**src/rtl/pc_fetch_unit.sv**
```systemverilog
// pc_fetch_unit: program-counter and instruction-fetch control.
// Issues instruction-memory reads at pc, captures returned words, honours
// downstream stall, redirects on taken branches and latches a sticky error on
// a misaligned branch target (left only through reset).
`timescale 1ns/1ps

module pc_fetch_unit #(
  parameter logic [31:0] RESET_PC = 32'h00000000
) (
  input  logic        clk,
  input  logic        rst,
  output logic [31:0] pc,
  input  logic [31:0] pc_plus4,
  input  logic        branch_taken,
  input  logic [31:0] branch_target,
  input  logic        stall,
  output logic        imem_req,
  output logic [31:0] imem_addr,
  input  logic        imem_ack,
  input  logic [31:0] imem_rdata,
  output logic        instr_valid,
  output logic [31:0] instr,
  output logic [31:0] instr_pc,
  output logic        misalign_err
);

  typedef enum logic [1:0] {
    IDLE = 2'd0,
    REQ  = 2'd1,
    HOLD = 2'd2,
    ERR  = 2'd3
  } state_t;

  state_t state;
  state_t next_state;

  logic branch_ok;
  logic branch_bad;
  logic capture;

  // A branch is only legal when the target is word aligned; the branch wins
  // over any memory acknowledge arriving in the same cycle.
  assign branch_ok  = branch_taken && (branch_target[1:0] == 2'b00);
  assign branch_bad = branch_taken && (branch_target[1:0] != 2'b00);
  assign capture    = (state == REQ) && imem_ack && !branch_taken;

  // State register with synchronous reset.
  always_ff @(posedge clk) begin
    if (rst) begin
      state <= IDLE;
    end else begin
      state <= next_state;
    end
  end

  // Next-state selection; ERR is absorbing until reset.
  always_comb begin
    next_state = state;
    case (state)
      IDLE: begin
        if (branch_bad) next_state = ERR;
        else            next_state = REQ;
      end
      REQ: begin
        if (branch_bad)      next_state = ERR;
        else if (branch_ok)  next_state = REQ;
        else if (imem_ack)   next_state = stall ? HOLD : REQ;
        else                 next_state = REQ;
      end
      HOLD: begin
        if (branch_bad)      next_state = ERR;
        else if (branch_ok)  next_state = REQ;
        else                 next_state = stall ? HOLD : REQ;
      end
      ERR: begin
        next_state = ERR;
      end
      default: begin
        next_state = IDLE;
      end
    endcase
  end

  // Memory request outputs decoded from the registered state and pc.
  always_comb begin
    imem_req  = 1'b0;
    imem_addr = pc;
    case (state)
      REQ:     imem_req = 1'b1;
      default: imem_req = 1'b0;
    endcase
  end

  // Datapath: pc, captured instruction and the sticky error flag.
  always_ff @(posedge clk) begin
    if (rst) begin
      pc           <= RESET_PC;
      instr_valid  <= 1'b0;
      instr        <= 32'h00000000;
      instr_pc     <= 32'h00000000;
      misalign_err <= 1'b0;
    end else begin
      case (state)
        ERR: begin
          instr_valid <= 1'b0;
        end
        default: begin
          if (branch_bad) begin
            misalign_err <= 1'b1;
            instr_valid  <= 1'b0;
          end else if (branch_ok) begin
            pc          <= branch_target;
            instr_valid <= 1'b0;
          end else if (capture) begin
            instr       <= imem_rdata;
            instr_pc    <= pc;
            instr_valid <= 1'b1;
            pc          <= pc_plus4;
          end else begin
            // An unconsumed instruction stays presented while stalled.
            instr_valid <= instr_valid & stall;
          end
        end
      endcase
    end
  end

endmodule

```
**config.mk**
```make
export PLATFORM = asap7
export DESIGN_NAME = pc_fetch_unit
export DESIGN_NICKNAME = d
export VERILOG_FILES = /design/src/rtl/pc_fetch_unit.sv
export SDC_FILE = /design/constraint.sdc
export NUM_CORES = 1
export LEC_CHECK = 0
export BUFFER_PORTS_ARGS = -buffer_cell BUFx2_ASAP7_75t_R
export CAP_MARGIN = 20
export CORE_MARGIN = 1
export CORE_UTILIZATION = 50
export CORNER = TC
export CTS_CLUSTER_SIZE = 8
export DETAILED_ROUTE_END_ITERATION = 8
export HOLD_SLACK_MARGIN = 5.0
export PLACE_DENSITY = 0.88
export REMOVE_ABC_BUFFERS = 1
export SLEW_MARGIN = 20
export SYNTH_ARGS = -nofsm -noshare
export SYNTH_HDL_FRONTEND = slang
export SYNTH_SLANG_ARGS = --single-unit
```
**constraint.sdc**
```tcl
# times in ps, capacitances in fF
create_clock -name clk -period 359 [get_ports clk]
set_clock_uncertainty 15 [all_clocks]
set_input_delay 35.9 -clock clk [delete_from_list [all_inputs] [get_ports clk]]
set_output_delay 35.9 -clock clk [all_outputs]
set_load 0.5 [all_outputs]
```
==> out/qor.csv, run 1 <==
metric;value;unit
run_status;complete, no violations;
crit_required;397;ps
width_of_the_die;14.0;um
routed_wire_length_per_instance;1.97;um
worst_slack;44.6;ps
power.switching_fraction;26.6;%
netlist.area_leader.share;40.8;%
setup.worst_path.end_class;register;
post-synth-top-count-cell;INVx1;
numCtsBuffers;9;
final-hold-violation-count;0;
fin_tns_setup;0;ps
layout_worst_path_cycle_share;87.6;%
die_area;195;um^2
simple_gate_share_of_the_synthesized_area;6.65;%
reg2reg_to;instr[2];
finalWeightedCongestion;0.569;
antenna_diode_count;0;
fin_crit;314;ps
achievable-frequency;3180;MHz
ys_seq_area_share;40.8;%
synthesis.area;71.5;um^2
timing.hold.worst_path_depth;4;
synth.lib_cells_used.distinct;21;
dominantRegCellSynth;DFFHQNx1;
max_slew.worst_pin.slew;127;ps
post_synth.cell_area_avg;0.127;um^2
clk_transition_reported_paths;29;ps
clockRootBuffer;BUFx4;
static-leakage-power;91.1;nW
ys_async_sr_fraction;0;%
yosysWarningCount;1;
cts.sink_count;100;
worstSetupStartpointType;register;
timing.reg2reg.worst_path_depth;5;
dr_total_vias;6400;
switching_power_of_the_nets;0.000202;W
slew_viol_final;0;
final_nets;958;
synthTopCellsByArea;DFFHQNx1 41%, AO21x1 12%, OA211x2 11%;
compound_cell_area_share_of_the_yosys_netlist;36.7;%
timing.slew.headroom;60.2;%
clockBufferDepth;2;
grt_pass1_wl;2890;um
rsz0062_at_grt;no;
via_count_of_the_first_global_routing_pass;6156;
gr-total-overflow;0;
cts_tree;built;
p_int;0.000558;W
power_density;7910;nW/um^2
dpl.cell_count;809;
synth_adder_area_share;0;%
drt_iter0_drc;195;
final_antenna_net_count;0;
rows;43;
cell_type_with_the_highest_aggregate_area_in_the_netlist;DFFHQNx1;
power_frac_clock;26.5;%
setup_viol_count_final;0;
pin_count_of_the_biggest_net_entering_global_routing;67;
routed-wl-m3;881;um
cts_setup_buffers;0;
floorplan.core_area;138;um^2
synth_comb_area_leader;compound AO/OA/AOI/OAI gates;
worst-r2r-setup-slack;45;ps
max_cap_violations;0;
synthXorXnorAreaFrac;0;%
p_seq_share;47.9;%
placement.io_buffers;231;
power_frac_comb;25.6;%
dp_hpwl;1240;um
remaining_drc_errors;0;
synth.ff_latch_count;100;
n_fill_cell;619;
fp.dieH;14.0;um
detail_route.first_pass.iterations;4;
post_route_cells_drive_above_1_share;60.4;%
initial_cell_density_of_the_core;51.8;%
yosys-top-cells-count;101 x INVx1, 100 x DFFHQNx1, 98 x AO21x1;
timing.hold.worst.class;input pin to register;
finish.cell_count_without_fillers;948;
arrival;353;ps
vdd_ir_drop_max;3.66;mV
vias_per_cell;6.75;
m4_wirelength;246;um
pre_cts_slack;48.3;ps
netlist_instances;561;
syn2layout_area_growth;34.5;%
m2Wirelength;617;um
min_from;branch_target[18];
totalWireLength;1870;um
ioPinCount;232;
r2r-start;state[0];
worstPathMaxFanout;66;
worst_hold_path.endpoint;imem_addr[18];
power;0.000761;W
track_usage;11.4;%
clk_latency;66;ps
cts-htree-levels;3;
timing.setup.critical_path_class;register to register;
count_of_cells_resized_by_post_cts_repair;0;
-- cell usage in the layout, fill, tap and decap left out, drive strengths merged --
cell    netlist  routed
OA31         30      30
NAND2         2       2
OR2           1       1
AO21         98      98
OA21         32      32
DFFHQN      100     100
AND3         32      32
AND4          3       3
OA211        65      65
INV         101     106
BUF          82     378
NOR2          9       9
AO32          1       1
OAI21         1       1
AND2          4       4
-- worst max path at each step --
stage / slack (ps) / startpoint / to / depth (start not counted)
finish: 45 / state[0] / instr[2] / 5
detailed placement: 48 / state[1] / imem_addr[19] / 5
global route: 29 / state[0] / instr[2] / 5
CTS: 47 / state[1] / imem_addr[19] / 5
global placement: 53 / state[1] / imem_addr[18] / 5
floorplan: -148 / state[0] / imem_addr[0] / 4
-- cell families after synthesis --
kind of cell,after synthesis
AO/OA/AOI/OAI,227
buffers and inverters,183
flip-flops,100
AND/OR/NAND/NOR,51
-- routing by layer --
layer  global-route usage (%)  share of wire (%)  vias to the layer above
M2                       22.9                 33                     3323
M5                       5.22                6.5                        2
M6                          0                  0                        0
M7                          0                  0                        -
M1                          -                  -                     2457
M3                       23.0                 47                      490
M4                       4.88                 13                      128
-- area by class of cell --
| class | count | area [um^2] | share of cell area, % |
|---|---|---|---|
| Tap cell | 86 | 2.51 | 2.61 |
| Clock buffer | 11 | 1.56 | 1.62 |
| Multi-Input combinational cell | 278 | 31.0 | 32.2 |
| Sequential cell | 100 | 29.2 | 30.3 |
| Inverter | 101 | 4.43 | 4.61 |
| Timing Repair Buffer | 367 | 27.1 | 28.2 |
| Clock inverter | 5 | 0.365 | 0.379 |
-- registers in the layout, summed over array words and instances (netlist names) --
| signal | count |
|---|---|
| instr_pc | 32 |
| instr | 32 |
| imem_addr | 32 |
| misalign_err | 1 |
| state | 2 |
| instr_valid | 1 |
-- through the flow --
step	utilization (%)	hold slack (ps)	area, um^2
final	69.7	7.71	96.1
after detailed placement	61.8	45.2	85.2
after CTS	69.2	5.01	95.4
after floorplan	-	18.1	64.5
after global placement	61.8	44.2	85.2
after global routing	69.7	5.17	96.1
-- timing repair --
action	4_1_cts	5_1_grt
endpoints found under the setup margin	0	0
hold buffers	113	10
endpoints found under the hold margin	67	10
-- critical path: stages (launching register included) --
cell and delay [ps]:
DFFHQNx1 72, NOR2x2 20, BUFx6f 38, NAND2x1 35, BUFx3 54, OA211x2 44
-- power groups by stage --
stage	Combinational (W)	Clock, W	Sequential [W]
floorplan	0.000101	0	0.000378
global placement	0.000167	0	0.000378
detailed placement	0.000170	0	0.000378
CTS	0.000192	0.000203	0.000364
global route	0.000204	0.000213	0.000365
finish	0.000195	0.000202	0.000364
No activity file was read; power rests on OpenSTA's default activity.
==> run 2: changes to the inputs <==
--- a/config.mk
+++ b/config.mk
@@ -13,7 +13,7 @@
 export CTS_CLUSTER_SIZE = 8
 export DETAILED_ROUTE_END_ITERATION = 8
 export HOLD_SLACK_MARGIN = 5.0
-export PLACE_DENSITY = 0.88
+export PLACE_DENSITY_LB_ADDON = 0.2
 export REMOVE_ABC_BUFFERS = 1
 export SLEW_MARGIN = 20
 export SYNTH_ARGS = -nofsm -noshare
==> out/qor.csv, run 2 (same netlist as run 1, synthesis figures left out) <==
metric;value;unit
numCtsBuffers;9;
fin_crit;327;ps
final_antenna_net_count;0;
syn2layout_area_growth;34.3;%
power_density;7600;nW/um^2
clockBufferDepth;2;
multiInputGateArea;31.0;um^2
floorplan.core_area;138;um^2
timing.slew.headroom;60.9;%
timing.hold.worst_path_depth;4;
initial_cell_density_of_the_core;51.8;%
max_cap_violations;0;
rsz0062_at_grt;no;
clk_transition_reported_paths;28;ps
crit_required;401;ps
critical_path.cell_chain;AND2x4, BUFx3, AND2x2, OA211x2, NOR2x1, BUFx2;
power_frac_clock;23.4;%
slew_viol_final;0;
worst-r2r-setup-slack;32;ps
post_route_cells_drive_above_1_share;60.5;%
placement.io_buffers;231;
width_of_the_die;14.0;um
clockRootBuffer;BUFx4;
power_frac_comb;26.7;%
max_slew.worst_pin.slew;125;ps
clk_latency;65;ps
layout_worst_path_cycle_share;91.0;%
setup_viol_count_final;0;
static-leakage-power;90.7;nW
remaining_drc_errors;0;
r2r-start;state[1];
n_fill_cell;675;
final_common_cell;BUFx2;
timing.hold.worst.class;input pin to register;
dp_hpwl;1230;um
routed_wire_length_per_instance;1.94;um
ioPinCount;232;
totalWireLength;1850;um
pin_count_of_the_biggest_net_entering_global_routing;67;
power.switching_fraction;26.5;%
worst_hold_path.endpoint;imem_addr[11];
vias_per_cell;6.73;
slowest_stage;DFFHQNx1;
final-hold-violation-count;0;
pre_cts_slack;43.7;ps
count_of_cells_resized_by_post_cts_repair;0;
die_area;195;um^2
setup.worst_path.end_class;register;
arrival;369;ps
cp_slowest_stage_delay;77;ps
cts-htree-levels;3;
cts.sink_count;100;
worst_slack;32.1;ps
rows;43;
grt_pass1_wl;2800;um
antenna_diode_count;0;
cts_tree;built;
via_count_of_the_first_global_routing_pass;5912;
finalWeightedCongestion;0.555;
worstPathMaxFanout;44;
p_int;0.000535;W
fin_tns_setup;0;ps
achievable-frequency;3060;MHz
register_area;29.2;um^2
dr_total_vias;6389;
timing.reg2reg.worst_path_depth;6;
vdd_ir_drop_max;3.23;mV
track_usage;11.2;%
worstSetupStartpointType;register;
switching_power_of_the_nets;0.000193;W
timing.setup.critical_path_class;register to register;
reg2reg_to;state[0];
final_nets;961;
run_status;complete, no violations;
p_seq_share;50.0;%
detail_route.first_pass.iterations;4;
min_from;branch_target[11];
gr-total-overflow;0;
drt_iter0_drc;109;
fp.dieH;14.0;um
mostFrequentLayoutCells;359 x BUFx2, 100 x INVx1, 100 x DFFHQNx1;
## run 2: power groups by stage
stage | sequential (W) | clock [W] | combinational [W]
2_1_floorplan | 0.000378 | 0 | 0.000101
3_3_place_gp | 0.000378 | 0 | 0.000168
3_5_place_dp | 0.000378 | 0 | 0.000170
4_1_cts | 0.000364 | 0.000171 | 0.000190
5_1_grt | 0.000365 | 0.000181 | 0.000204
6_report | 0.000364 | 0.000170 | 0.000194
## run 2: metrics by stage
stage          total power (W)  instances  utilization (%)  area [um^2]  hold slack [ps]
2_1_floorplan         0.000478        479                -         64.5             18.1
3_3_place_gp          0.000547        809             61.8         85.3             43.8
3_5_place_dp          0.000548        809             61.8         85.3             44.5
4_1_cts               0.000726        931             68.6         94.6             5.27
5_1_grt               0.000750        950             69.6         96.0             5.57
6_report              0.000729        950             69.6         96.0             8.22
## run 2: worst max path at each step
stage / depth (start not counted) / start / end
3_5_place_dp: 5 / state[1] / imem_addr[15]
4_1_cts: 6 / state[1] / state[0]
6_report: 6 / state[1] / state[0]
5_1_grt: 6 / state[1] / state[0]
3_3_place_gp: 5 / state[1] / imem_addr[21]
2_1_floorplan: 4 / state[0] / imem_addr[0]
## run 2: layer usage
| metal | part of all wire [%] | routed length, um | vias up | global-route usage (%) |
|---|---|---|---|---|
| M7 | 0 | 0 | - | 0 |
| M6 | 0 | 0 | 0 | 0 |
| M5 | 6.0 | 111 | 0 | 5.07 |
| M4 | 14 | 257 | 127 | 4.68 |
| M3 | 45 | 828 | 512 | 20.8 |
| M2 | 35 | 648 | 3288 | 24.5 |
| M1 | - | - | 2462 | - |
## run 2: layout make-up
| class | instances | area share, % |
|---|---|---|
| multi-input cells | 278 | 32.3 |
| flip-flops and latches | 100 | 30.4 |
| repair buffers | 370 | 28.5 |
| inverters | 101 | 4.62 |
| well taps | 86 | 2.61 |
| clock buffers | 14 | 1.47 |
| clock inverters | 1 | 0.0760 |
## run 2: repair_timing
action / 4_1_cts / 5_1_grt
endpoints found under the hold margin: 67 / 19
setup buffers: 0 / 0
hold buffers: 107 / 19
## run 2: worst max-delay path: cells and delay by family (launching register included)
family / cells / cell delay [ps]
AO/OA/AOI/OAI: 1 / 32
flip-flops: 1 / 77
AND/OR/NAND/NOR: 3 / 97
buffers and inverters: 2 / 78
==> run 3: changes to the inputs <==
--- a/config.mk
+++ b/config.mk
@@ -7,14 +7,15 @@
 export LEC_CHECK = 0
 export BUFFER_PORTS_ARGS = -buffer_cell BUFx2_ASAP7_75t_R
 export CAP_MARGIN = 20
+export CELL_PAD_IN_SITES_DETAIL_PLACEMENT = 1
+export CELL_PAD_IN_SITES_GLOBAL_PLACEMENT = 2
 export CORE_MARGIN = 1
-export CORE_UTILIZATION = 50
+export CORE_UTILIZATION = 32
 export CORNER = TC
 export CTS_CLUSTER_SIZE = 8
 export DETAILED_ROUTE_END_ITERATION = 8
 export HOLD_SLACK_MARGIN = 5.0
 export PLACE_DENSITY_LB_ADDON = 0.2
-export REMOVE_ABC_BUFFERS = 1
 export SLEW_MARGIN = 20
 export SYNTH_ARGS = -nofsm -noshare
 export SYNTH_HDL_FRONTEND = slang
==> out/qor.csv, run 3 (same netlist as run 1, synthesis figures left out) <==
metric;value;unit
run_status;complete, no violations;
clockBufferDepth;2;
track_usage;8.63;%
timing.reg2reg.worst_path_depth;5;
pin_count_of_the_biggest_net_entering_global_routing;51;
min_from;branch_target[31];
totalWireLength;2070;um
static-leakage-power;92.0;nW
cts_hold_buf;124;
dp_hpwl;1470;um
timing.setup.critical_path_class;register to register;
vdd_ir_drop_max;2.51;mV
cts_setup_buffers;0;
worstSetupStartpointType;register;
global_route.peak_usage_layer;M2;
antenna_diode_count;0;
max_slew.worst_pin.slew;133;ps
remaining_drc_errors;0;
rows;55;
via_count_of_the_first_global_routing_pass;6378;
clk_transition_reported_paths;28;ps
setup_viol_count_final;0;
clk_latency;67;ps
ioPinCount;232;
cp_slowest_stage_delay;78;ps
worstPathMaxFanout;37;
final_antenna_net_count;0;
fin_crit;328;ps
finalWeightedCongestion;0.540;
max_cap_violations;0;
cts.sink_count;100;
gr-total-overflow;0;
critical_path.cell_chain;AND2x4, AO32x2, BUFx3, OA31x2, OA21x2;
initial_cell_density_of_the_core;32.3;%
grt_use_m2;18.6;%
fp.dieH;16.9;um
syn2layout_area_growth;36.6;%
final_nets;965;
placed_cell_area;86.0;um^2
layout_worst_path_cycle_share;91.4;%
power_density;8120;nW/um^2
global_routing_usage_on_m3;16.8;%
rsz0062_at_grt;no;
floorplan.core_area;221;um^2
slowest_stage;DFFHQNx1;
count_of_cells_resized_by_post_cts_repair;0;
die_area;287;um^2
drt_iter0_drc;146;
numCtsBuffers;9;
cts_tree;built;
detail_route.first_pass.iterations;4;
timing.hold.worst_path_depth;4;
routed_wire_length_per_instance;2.11;um
timing.slew.headroom;58.6;%
grt_pass1_wl;3180;um
setup.worst_path.end_class;register;
layout.cell_area.non_filler;97.6;um^2
post_route_cells_drive_above_1_share;60.8;%
clockRootBuffer;BUFx4;
mostFrequentLayoutCells;362 x BUFx2, 100 x INVx1, 100 x DFFHQNx1;
worst-r2r-setup-slack;31;ps
placement.io_buffers;231;
width_of_the_die;16.9;um
final_common_cell;BUFx2;
slew_viol_final;0;
arrival;367;ps
fin_tns_setup;0;ps
cts-htree-levels;3;
timing.hold.worst.class;input pin to register;
r2r-start;state[1];
synthesis.nets;662;
dr_total_vias;6208;
achievable-frequency;3050;MHz
vias_per_cell;6.34;
reg2reg_to;imem_addr[3];
crit_required;398;ps
worst_hold_path.endpoint;imem_addr[31];
final-hold-violation-count;0;
m4_use_gr;4.21;%
run 3: power breakdown:
group	total (W)	internal [W]	switching (W)
Combinational	0.000197	0.000112	0.0000847
Sequential	0.000364	0.000357	0.00000645
Clock	0.000232	0.000121	0.000110
Total	0.000792	0.000591	0.000202
run 3: per-layer routing:
metal / vias up / routed length (um)
M5: 0 / 106
M1: 2471 / -
M6: 0 / 0
M2: 3276 / 818
M4: 123 / 208
M7: - / 0
M3: 338 / 933
run 3: how the worst max path moves through the flow:
stage / cells after the start / endpoint / from / slack [ps]
after global routing: 5 / imem_addr[2] / state[1] / 21
after detailed placement: 5 / imem_addr[7] / state[1] / 32
after floorplan: 6 / imem_addr[10] / state[1] / 109
after CTS: 5 / imem_addr[5] / state[1] / 33
after global placement: 5 / imem_addr[8] / state[1] / 38
final: 5 / imem_addr[3] / state[1] / 31
run 3: through the flow:
step	hold WS, ps	cells	worst slack, ps	power (W)	util, %
after floorplan	18.1	561	109	0.000502	-
after global placement	46.7	835	38.1	0.000550	38.9
after detailed placement	45.7	835	31.9	0.000551	38.9
after CTS	5.20	975	32.8	0.000798	44.0
after global routing	4.49	979	20.7	0.000818	44.1
final	7.86	979	30.9	0.000792	44.1
run 3: critical path, delay by kind of cell, from the launching register on:
kind	cells	cell delay, ps
AOI/OAI and AO/OA	3	115
DFF	1	78
and+or+nand+nor	1	54
buffers and inverters	1	46
run 3: cell type report:
type                            instances  area (um^2)
Clock buffer                           15         2.22
Multi-Input combinational cell        278         31.0
Sequential cell                       100         29.2
Timing Repair Buffer                  374         27.5
Inverter                              101         4.43
Clock inverter                          1       0.0729
Fill cell                            1518          124
Tap cell                              110         3.21
